### src/rtl/scarv_soc_pkg.sv
// Shared scarv_soc definitions: bus/strobe widths and the BRAM port tracker encodings.
package scarv_soc_pkg;

   localparam int BUS_W  = 32;
   localparam int STRB_W = 4;

   localparam logic [1:0] TRK_IDLE = 2'd0;
   localparam logic [1:0] TRK_WAIT = 2'd1;
   localparam logic [1:0] TRK_HOLD = 2'd2;

endpackage

### src/rtl/scarv_soc_bram_arb_port.sv
// Per-requester response tracker: one outstanding access, BRAM data shown live in WAIT,
// held in a private register (HOLD) while the requester stalls.
module scarv_soc_bram_arb_port
   import scarv_soc_pkg::*;
(
   input  logic             clk,
   input  logic             rst,
   input  logic             i_req,
   input  logic             i_gnt,
   input  logic             i_err,
   input  logic             i_rsp_ready,
   input  logic [BUS_W-1:0] i_bram_rdata,
   output logic             o_elig,
   output logic             o_rsp_valid,
   output logic             o_rsp_err,
   output logic [BUS_W-1:0] o_rdata
);

   logic [1:0]       r_state;
   logic [1:0]       w_state_nxt;
   logic [BUS_W-1:0] r_hold;
   logic             r_err;
   logic             w_busy;

   assign w_busy      = (r_state != TRK_IDLE);
   assign o_rsp_valid = !rst && w_busy;
   assign o_rsp_err   = o_rsp_valid && r_err;
   // A busy port may re-request in the same cycle its response is taken.
   assign o_elig      = !rst && i_req && (!w_busy || i_rsp_ready);

   always_comb begin
      o_rdata = '0;
      if (o_rsp_valid)
         o_rdata = (r_state == TRK_HOLD) ? r_hold : i_bram_rdata;
   end

   always_comb begin
      w_state_nxt = r_state;
      case (r_state)
         TRK_IDLE: if (i_gnt) w_state_nxt = TRK_WAIT;
         TRK_WAIT,
         TRK_HOLD: begin
            if (i_rsp_ready)
               w_state_nxt = i_gnt ? TRK_WAIT : TRK_IDLE;
            else
               w_state_nxt = TRK_HOLD;
         end
         default:  w_state_nxt = TRK_IDLE;
      endcase
   end

   always_ff @(posedge clk) begin
      if (rst) begin
         r_state <= TRK_IDLE;
         r_hold  <= '0;
         r_err   <= 1'b0;
      end else begin
         r_state <= w_state_nxt;
         // BRAM output is only valid for one cycle; capture it before the other port reuses the BRAM.
         if (r_state == TRK_WAIT && !i_rsp_ready)
            r_hold <= i_bram_rdata;
         if (i_gnt)
            r_err <= i_err;
      end
   end

endmodule

### src/rtl/scarv_soc_bram_arb.sv
// Two-port round-robin arbiter in front of a single-port BRAM (1-cycle read latency).
module scarv_soc_bram_arb
   import scarv_soc_pkg::*;
#(
   parameter int unsigned DEPTH    = 1024,
   parameter int unsigned WRITE_EN = 1,
   localparam int         LW       = $clog2(DEPTH)
) (
   input  logic              clk,
   input  logic              rst,

   input  logic              p0_req,
   output logic              p0_gnt,
   input  logic              p0_wen,
   input  logic [STRB_W-1:0] p0_strb,
   input  logic [LW-1:0]     p0_addr,
   input  logic [BUS_W-1:0]  p0_wdata,
   output logic              p0_rsp_valid,
   input  logic              p0_rsp_ready,
   output logic [BUS_W-1:0]  p0_rdata,
   output logic              p0_rsp_err,

   input  logic              p1_req,
   output logic              p1_gnt,
   input  logic              p1_wen,
   input  logic [STRB_W-1:0] p1_strb,
   input  logic [LW-1:0]     p1_addr,
   input  logic [BUS_W-1:0]  p1_wdata,
   output logic              p1_rsp_valid,
   input  logic              p1_rsp_ready,
   output logic [BUS_W-1:0]  p1_rdata,
   output logic              p1_rsp_err,

   output logic              bram_en,
   output logic [STRB_W-1:0] bram_we,
   output logic [LW-1:0]     bram_addr,
   output logic [BUS_W-1:0]  bram_wdata,
   input  logic [BUS_W-1:0]  bram_rdata
);

   localparam logic WR_OK = (WRITE_EN != 0);

   logic r_ptr;
   logic w_elig0;
   logic w_elig1;

   // Pointer names the winner on contention; it then flips to the loser.
   assign p0_gnt = w_elig0 && (!w_elig1 || !r_ptr);
   assign p1_gnt = w_elig1 && (!w_elig0 ||  r_ptr);

   always_ff @(posedge clk) begin
      if (rst)
         r_ptr <= 1'b0;
      else if (w_elig0 && w_elig1)
         r_ptr <= ~r_ptr;
   end

   always_comb begin
      bram_en    = 1'b0;
      bram_we    = '0;
      bram_addr  = '0;
      bram_wdata = '0;
      if (p0_gnt) begin
         bram_en    = 1'b1;
         bram_we    = (p0_wen && WR_OK) ? p0_strb : '0;
         bram_addr  = p0_addr;
         bram_wdata = p0_wdata;
      end else if (p1_gnt) begin
         bram_en    = 1'b1;
         bram_we    = (p1_wen && WR_OK) ? p1_strb : '0;
         bram_addr  = p1_addr;
         bram_wdata = p1_wdata;
      end
   end

   scarv_soc_bram_arb_port u_port0 (
      .clk          (clk),
      .rst          (rst),
      .i_req        (p0_req),
      .i_gnt        (p0_gnt),
      .i_err        (p0_wen && !WR_OK),
      .i_rsp_ready  (p0_rsp_ready),
      .i_bram_rdata (bram_rdata),
      .o_elig       (w_elig0),
      .o_rsp_valid  (p0_rsp_valid),
      .o_rsp_err    (p0_rsp_err),
      .o_rdata      (p0_rdata)
   );

   scarv_soc_bram_arb_port u_port1 (
      .clk          (clk),
      .rst          (rst),
      .i_req        (p1_req),
      .i_gnt        (p1_gnt),
      .i_err        (p1_wen && !WR_OK),
      .i_rsp_ready  (p1_rsp_ready),
      .i_bram_rdata (bram_rdata),
      .o_elig       (w_elig1),
      .o_rsp_valid  (p1_rsp_valid),
      .o_rsp_err    (p1_rsp_err),
      .o_rdata      (p1_rdata)
   );

endmodule

### config.mk
export PLATFORM = ihp-sg13g2
export DESIGN_NAME = scarv_soc_bram_arb
export DESIGN_NICKNAME = d
export VERILOG_FILES = /design/src/rtl/scarv_soc_pkg.sv /design/src/rtl/scarv_soc_bram_arb_port.sv /design/src/rtl/scarv_soc_bram_arb.sv
export SDC_FILE = /design/constraint.sdc
export NUM_CORES = 1
export LEC_CHECK = 0
export ABC_CLOCK_PERIOD_IN_PS = 2540
export BUFFER_PORTS_ARGS = -buffer_cell sg13g2_buf_1
export CAP_MARGIN = 20
export CORE_AREA = 25 25 194 180
export CTS_BUF_LIST = sg13g2_buf_4
export DETAILED_ROUTE_END_ITERATION = 7
export DIE_AREA = 0 0 219 205
export PLACE_DENSITY_LB_ADDON = 0.2
export SLEW_MARGIN = 20
export SYNTH_ARGS = -nofsm -noshare
export SYNTH_HDL_FRONTEND = slang
export SYNTH_SLANG_ARGS = --single-unit
### constraint.sdc
create_clock -name clk -period 2.54 [get_ports clk]
set_input_delay 0.127 -clock clk [delete_from_list [all_inputs] [get_ports clk]]
set_output_delay 0.127 -clock clk [all_outputs]
set_load 0.02 [all_outputs]
* Yosys cells after proc, flatten, opt, wreduce, memory -nomap -nowiden
Index checks and enable logic that the tools add are counted.
** Operators by class
- Add/sub/neg operators :: 0
- Multipliers :: 0
- Div/mod/pow operators :: 0
- Magnitude comparators :: 0
- Eq/ne operators :: 6
- Shift-type cells :: 0
- Multiplexer cells :: 22
- Bitwise logic cells :: 1
- Reductions and logical operators :: 29
** Operators with widths (count)
- $mux 32 :: 6
- $mux 10 :: 2
- $mux 4 :: 4
- $logic_and 1x1->1 :: 11
- $logic_not 1->1 :: 8
- $mux 2 :: 4
- $pmux 2 s2 :: 2
- $eq 2x1->1 const B :: 2
- $eq 2x2->1 const B :: 2
- $logic_not 2->1 :: 2
- $logic_or 1x1->1 :: 4
- $mux 1 :: 4
- $ne 2x1->1 const B :: 2
- $reduce_bool 2->1 :: 2
- $reduce_or 2->1 :: 2
- $not 1->1 :: 1
** Word-level totals
- Flip-flop bits (word level) :: 69
- Latch bits :: 0
- RAM bits :: 0
- Bits in read-only memories :: 0
- Output and inout bits :: 117
- Memories kept :: 0

* Logic depth before layout (Yosys ltp)
Gate-level depths: netlist of run 1.
- Word-level depth :: 10
- Gate-level depth with buffers :: 9
- Depth with buffers taken out :: 5

* By module
A second synthesis of run 1 with hierarchy kept.
** Unflattened totals
- Cell total of the unflattened synthesis :: 680
- Area, all modules :: 9470.2 um^2
** Modules (own cells, without submodules)
- scarv_soc_bram_arb_port :: instances 2, cells each 257, area an instance 4007.5 um^2, seq. area each 1714.6 um^2
- scarv_soc_bram_arb :: instances 1, cells each 166, area an instance 1455.1 um^2, seq. area each 49.0 um^2

* Worst setup path before layout of run 1
No wires, ideal clock.
- Path type :: register to output
- Start point :: reg u_port1.r_state[1]
- End point :: out bram_addr[1]
- Arrival time :: 1031 ps
- Required time :: 2413 ps
- Setup slack :: 1382 ps
- Stages on the path, launching flop included :: 10
- Buffers on the path :: 4
- Path through :: dfrbpq_1 > buf_8 > nor2_2 > o21ai_1 > or2_1 > buf_8 > and2_2 > buf_16 > buf_16 > a21o_1
** Between the ends
- Longest elaborated chain between the ends :: 8
- Elaborated cells on any way between the ends :: 10
** Ends and longest elaborated chain
- start, declared :: line scarv_soc_bram_arb_port.sv:19 : logic [1:0] r_state;
- start signal, assigned :: line scarv_soc_bram_arb_port.sv:58 : r_state <= w_state_nxt;
- $reduce_bool 2->1 :: line scarv_soc_bram_arb_port.sv:25 : assign w_busy = (r_state != TRK_IDLE);
- $logic_not 1->1 :: line scarv_soc_bram_arb_port.sv:29 : assign o_elig = !rst && i_req && (!w_busy || i_rsp_ready);
- $logic_or 1x1->1 :: line scarv_soc_bram_arb_port.sv:29
- $logic_and 1x1->1 :: line scarv_soc_bram_arb_port.sv:29
- $logic_not 1->1 :: line scarv_soc_bram_arb.sv:48 : assign p0_gnt = w_elig0 && (!w_elig1 || !r_ptr);
- $logic_or 1x1->1 :: line scarv_soc_bram_arb.sv:48
- $logic_and 1x1->1 :: line scarv_soc_bram_arb.sv:48
- via p0_gnt :: line scarv_soc_bram_arb.sv:13 : output logic p0_gnt,
- $mux 10 :: line scarv_soc_bram_arb.sv:63 : if (p0_gnt) begin
- end, declared :: line scarv_soc_bram_arb.sv:36 : output logic [LW-1:0] bram_addr,
The timed path passes the listed nets, and every way through them passes these cells.

* Worst setup path in the final report of run 1
- Start point :: in p1_rsp_ready
- End point :: out bram_we[2]
** Between the ends
- Longest elaborated chain between the ends :: 6
- Elaborated cells on any way between the ends :: 8
** Ends and longest elaborated chain
- start, declared :: line scarv_soc_bram_arb.sv:30 : input logic p1_rsp_ready,
- $logic_or 1x1->1 * :: line scarv_soc_bram_arb_port.sv:29
- $logic_and 1x1->1 * :: line scarv_soc_bram_arb_port.sv:29
- $logic_not 1->1 :: line scarv_soc_bram_arb.sv:48
- $logic_or 1x1->1 :: line scarv_soc_bram_arb.sv:48
- $logic_and 1x1->1 :: line scarv_soc_bram_arb.sv:48
- $mux 4 * :: line scarv_soc_bram_arb.sv:63
- end, declared :: line scarv_soc_bram_arb.sv:35 : output logic [STRB_W-1:0] bram_we,
Every way passes the cells marked *; elsewhere a longest branch is shown, timed or not.

==> flow_summary.yaml, run 1 <==
status:
  status: "complete, but fails checks"
  violations: "fanout limit"
finish:
  antenna_cells: 0
  final_layout_size_suffix_gt1_frac: 0.0210
  fin_nets: 1124
  final_cell_mix: "buf_1 (332), nand2_1 (154), a21oi_1 (89)"
  final_common_cell: "buf_1"
  syn_to_final_growth_pct: 27.3
clock_tree:
  cts_sinks: 69
  root_buffer: "buf_4"
  cts_tree: "built"
  numCtsBuffers: 17
  cts_max_level: 4
  clk_path_buf_depth: 2
  clk_latency_ns: 0.29
  cts.clk_slew.worst_paths_ns: 0.05
grt:
  use_metal3: 0.144
  grt_pass1_vias: 5656
  use_metal2: 0.160
  track_usage: 0.0758
  grt_pass1_wl_um: 38500
  grt_antenna_before_repair: 0
  gr-usage-metal4: 0
  overflow: 0
  grt_start_max_net_pins: 17
  grt.busiest_layer: "Metal2"
die:
  die_w_um: 219
  core_area_mm2: 0.0255
  fp.dieArea_mm2: 0.0449
  ios: 249
  taps: 0
  start_util: 0.347
  std_cell_rows: 40
  die_h_um: 205
run:
  drv_cap: 0
critical_path:
  crit_path_cell_trace: "dlygate4sd3_1, buf_1, o21ai_1, nor2_1, buf_1, buf_1, nand3_1, o21ai_1, buf_1"
  crit_path_frequent_cell: "buf_1"
  cp-start-kind: "input port"
  cp_top_family: "buffers and inverters"
  worstSetupStartpoint: "p1_rsp_ready"
  worstReg2RegStart: "u_port1.r_state[1]"
  end_kind: "primary output"
  arrival_ns: 1.91
  worst-path-buf-inv: 5
  slowest_delay_ns: 0.36
  path_max_fanout: 8
  cp.required_ns: 2.41
  crit_slowest_cell: "dlygate4sd3_1"
  worst-setup-path-type: "in -> out"
synthesis:
  synth_top_area_frac: 0.382
  yosys.area.top_type: "dfrbpq_1"
  synthDistinctLibCells: 27
  syn_area_mm2: 0.00885
  seq_area_frac_synth: 0.382
  ys_warn_count: 1
  ys_top_cells_by_area: "dfrbpq_1 (38%), nand2_1 (13%), a21oi_1 (9.1%)"
  syn_area_per_cell_um2: 13.8
  syn_inst: 640
  synth-seq-cells: 69
worst_hold_path:
  hold_path_class: "in -> reg"
  hp-start: "p0_rsp_ready"
sta:
  drv_slew: 0
  post-route-min-period_ns: 2.04
  drv_fanout: 1
  worst_slew_pin_slew_ns: 0.361
  rsz0062_at_grt: "no"
  max_freq_ghz: 0.491
  fin_crit_sh: 0.802
  totalNegativeSetupSlack_ns: 0
  slew_headroom: 0.856
  setup_viol: 0
  final-hold-violation-count: 0
  finClkSkew_ns: 0.00758
route:
  wire_per_inst_um: 25.8
  drtIter0Drc: 188
  drtAntennaViolNets: 0
  wirelength_um: 25900
  vias_per_cell: 5.28
  num_vias: 5287
  firstDrtPassIters: 4
  drc: 0
power_and_ir_drop:
  p_leak_nw: 901
  power_density_mw_per_mm2: 217
  power_mw: 2.44
  irDropWorstVdd_mv: 7.81
place:
  portBuffers: 246
  gp_congestion: 0.622
  dp_hpwl_um: 22100
-- flip-flops by register name (all words and copies together), names as in the netlist --
register / flops
r_ptr: 1
u_port0.r_hold: 32
u_port1.r_state: 2
u_port0.r_state: 2
u_port1.r_hold: 32
-- power breakdown --
part	internal, mW	switching, mW
registers	1.51	0.0122
logic	0.146	0.246
clock network	0.257	0.274
total	1.91	0.531
-- cell type report --
| type | count | area [µm²] |
|---|---|---|
| fill | 1697 | 14200 |
| multi-input combinational | 494 | 4600 |
| sequential | 69 | 3380 |
| timing repair buffer | 334 | 2440 |
| tie | 71 | 515 |
| clock buffer | 17 | 247 |
| clock inverter | 11 | 59.9 |
| inverter | 5 | 27.2 |
-- layer usage --
metal	part of all wire	up-vias	wire, µm
Metal4	0.020	3	519
Metal2	0.45	2357	11700
Metal3	0.53	68	13600
Metal5	0.00093	-	24
Metal1	-	2859	-
-- metrics by stage --
stage | instance area [µm²] | std cells | util | setup WS, ns | hold slack (ns)
2_1_floorplan | 9350 | 709 | - | 1.38 | 0.185
3_3_place_gp | 10900 | 972 | 0.430 | 0.875 | 0.285
3_5_place_dp | 10900 | 972 | 0.430 | 0.831 | 0.288
4_1_cts | 11200 | 1000 | 0.442 | 0.504 | 0.00348
5_1_grt | 11300 | 1001 | 0.442 | 0.277 | 0.0129
6_report | 11300 | 1001 | 0.442 | 0.503 | 0.0361
-- path summary, 6_finish.rpt --
check	slack [ns]	endpoint	depth (start not counted)
setup / recovery	0.50	bram_we[2]	9
hold / removal	0.04	u_port0.r_state[1]	2
setup reg to reg	1.07	u_port1.r_hold[26]	6
hold reg to reg	0.30	u_port1.r_hold[0]	2
-- cells in the mapped netlist --
master      n
or2_1       2
buf_16      5
nor2_1     49
and2_1      3
nand2_1   154
buf_8       6
and2_2      1
tielo       1
nand4_1     4
nand2b_1    3
nor2_2      2
nor3_1      2
buf_4       2
dfrbpq_1   69
and3_1     42
nor2b_1    29
nand3_1     1
xnor2_1     1
buf_1      47
a21oi_1    89
a22oi_1    40
tiehi       1
a21o_1     42
inv_1       5
o21ai_1     6
nand3b_1   24
buf_2      10
-- cells by family (layout without fill, tap and decap cells) --
logic type	count (synthesis)	after routing	share of synthesized area
xor+xnor	1	1	0.00164
simple gates	316	316	0.311
buf+inv	75	367	0.0968
flops	69	69	0.382
compound gates	177	177	0.207
other cells	2	71	0.00164
-- what timing repair did --
item | in CTS | in global routing
endpoints found under the hold margin | 0 | 1
gates resized for setup | 0 | 0
setup buffers | 0 | 0
hold buffers | 0 | 1
Power figures use the tool's default switching activity.
==> run 2: changes to the inputs <==
Settings changed: ABC_CLOCK_PERIOD_IN_PS 2540 to 2100.
Clock period 2.54 ns to 2.1 ns, I/O delays scaled along.
==> run 2 against run 1 <==
  * The flow still finishes with violations (fanout limit)
  * Worst hold slack worse by 0.012 ns
  * Count of clock-buffer cells in the layout is the same
  * Non-clock buffer count up 6
  * Clock power is 21% higher
  * Die area unchanged
  * Power rose by 21%
  * First-iteration DRC count is 23% higher
  * Highest routed layer unchanged
==> flow_summary.yaml, run 2 (synthesis results as in run 1) <==
critical_path:
  crit_slowest_cell: "dlygate4sd3_1"
  end_kind: "primary output"
  arrival_ns: 1.80
  cp-start-kind: "input port"
  path_max_fanout: 8
  worst-setup-path-type: "in -> out"
  reg2regPathDepth: 7
  slowest_delay_ns: 0.38
  crit_path_cell_trace: "dlygate4sd3_1, buf_1, o21ai_1, or2_1, and2_2, buf_1, buf_1, a21o_1, buf_1"
  crit_path_frequent_cell: "buf_1"
  cp.required_ns: 2.00
die:
  die_h_um: 205
  ios: 249
  start_util: 0.347
  die_w_um: 219
  std_cell_rows: 40
  taps: 0
  fp.dieArea_mm2: 0.0449
  core_area_mm2: 0.0255
route:
  drc: 0
  dr_wl_metal3_um: 13500
  num_vias: 5348
  drtIter0Drc: 232
  dr_wl_metal4_um: 268
  vias_per_cell: 5.31
  drtAntennaViolNets: 0
  firstDrtPassIters: 4
  wire_per_inst_um: 25.9
  wl_metal2_um: 12300
  wirelength_um: 26000
finish:
  antenna_cells: 0
  syn_to_final_growth_pct: 27.9
  stdcell_area_mm2: 0.0113
  multi_input_area_mm2: 0.00460
  reg_top3: "u_port0.r_hold x32, u_port1.r_hold x32"
  fill_cells: 1664
  final_cell_mix: "buf_1 (335), nand2_1 (154), a21oi_1 (89)"
  final_layout_size_suffix_gt1_frac: 0.0228
  ff_latch_area_mm2: 0.00338
  final_common_cell: "buf_1"
  layout.cells.non_filler: 1007
  fin_nets: 1130
place:
  gp_congestion: 0.621
  placedInstanceArea_mm2: 0.0109
  portBuffers: 246
  dp_hpwl_um: 22200
  dp.cells: 972
grt:
  grt_antenna_before_repair: 0
  grt_pass1_vias: 5711
  grt_pass1_wl_um: 39100
  grt_start_max_net_pins: 17
  overflow: 0
  track_usage: 0.0768
sta:
  slew_headroom: 0.876
  worst_slew_pin_slew_ns: 0.311
  final-hold-violation-count: 0
  setup_viol: 0
  max_freq_ghz: 0.525
  drv_fanout: 1
  finClkSkew_ns: 0.00726
  fin_crit_sh: 0.907
  drv_slew: 0
  hold_slack_ns: 0.0241
  post-route-min-period_ns: 1.90
clock_tree:
  cts_sinks: 69
  clk_latency_ns: 0.29
  clk_path_buf_depth: 2
  numCtsBuffers: 17
  cts_max_level: 4
  root_buffer: "buf_4"
  cts_tree: "built"
  cts.clk_slew.worst_paths_ns: 0.04
worst_hold_path:
  whs_path_depth: 3
  hold_path_class: "in -> reg"
power_and_ir_drop:
  power_mw: 2.96
  power_density_mw_per_mm2: 262
  irDropWorstVdd_mv: 9.21
  p_leak_nw: 904
status:
  status: "complete, but fails checks"
  violations: "fanout limit"
run:
  drv_cap: 0
==> run 2: cell types whose count changed in the layout (fill, tap and decap cells not counted) <==
cell,change
buf_1,+3
buf_2,+3
buf_4,-1
dlygate4sd3_1,+1
==> run 2: worst max-delay path: cells and delay by family <==
| kind | cells | cell delay (ns) |
|---|---|---|
| and+or+nand+nor | 2 | 0.36 |
| AOI/OAI and AO/OA | 2 | 0.38 |
| buffers and inverters | 5 | 0.94 |
==> run 2: path summary, 6_finish.rpt <==
kind,startpoint,to,slack [ns]
min reg2reg,u_port1.r_hold[30],u_port1.r_hold[30],0.30
max reg2reg,u_port1.r_state[1],u_port1.r_hold[11],0.62
min,bram_rdata[24],u_port0.r_hold[24],0.02
max,p1_rsp_ready,bram_addr[8],0.20
==> run 2: through the flow <==
step / setup WS [ns] / TNS, ns / utilization
2_1_floorplan: 0.964 / 0 / -
3_3_place_gp: 0.503 / 0 / 0.429
3_5_place_dp: 0.476 / 0 / 0.429
4_1_cts: 0.123 / 0 / 0.442
5_1_grt: -0.0126 / -0.0269 / 0.444
6_report: 0.195 / 0 / 0.444
==> run 2: layout make-up <==
cell class / instances / area share
repair buffers: 340 / 0.220
multi-input cells: 494 / 0.406
inverters: 5 / 0.00241
clock inverters: 11 / 0.00529
flip-flops and latches: 69 / 0.299
tie cells: 71 / 0.0455
clock buffers: 17 / 0.0218
==> run 2: metal layers <==
layer / GRT usage / vias to the layer above / part of all wire
Metal4: 0.00147 / 2 / 0.010
Metal1: - / 2869 / -
Metal2: 0.167 / 2417 / 0.47
Metal3: 0.141 / 60 / 0.52
Metal5: 0 / - / 0.00015
==> run 2: timing repair <==
action,in CTS,in global routing
endpoints found under the setup margin,0,11
hold endpoints to repair,1,1
gates resized for setup,0,0
hold buffers,1,1
setup buffers,0,5
==> run 2: power breakdown <==
group          switching [mW]  total, mW  internal [mW]
clock network           0.333      0.644          0.310
logic                   0.299      0.478          0.179
registers              0.0144       1.84           1.83
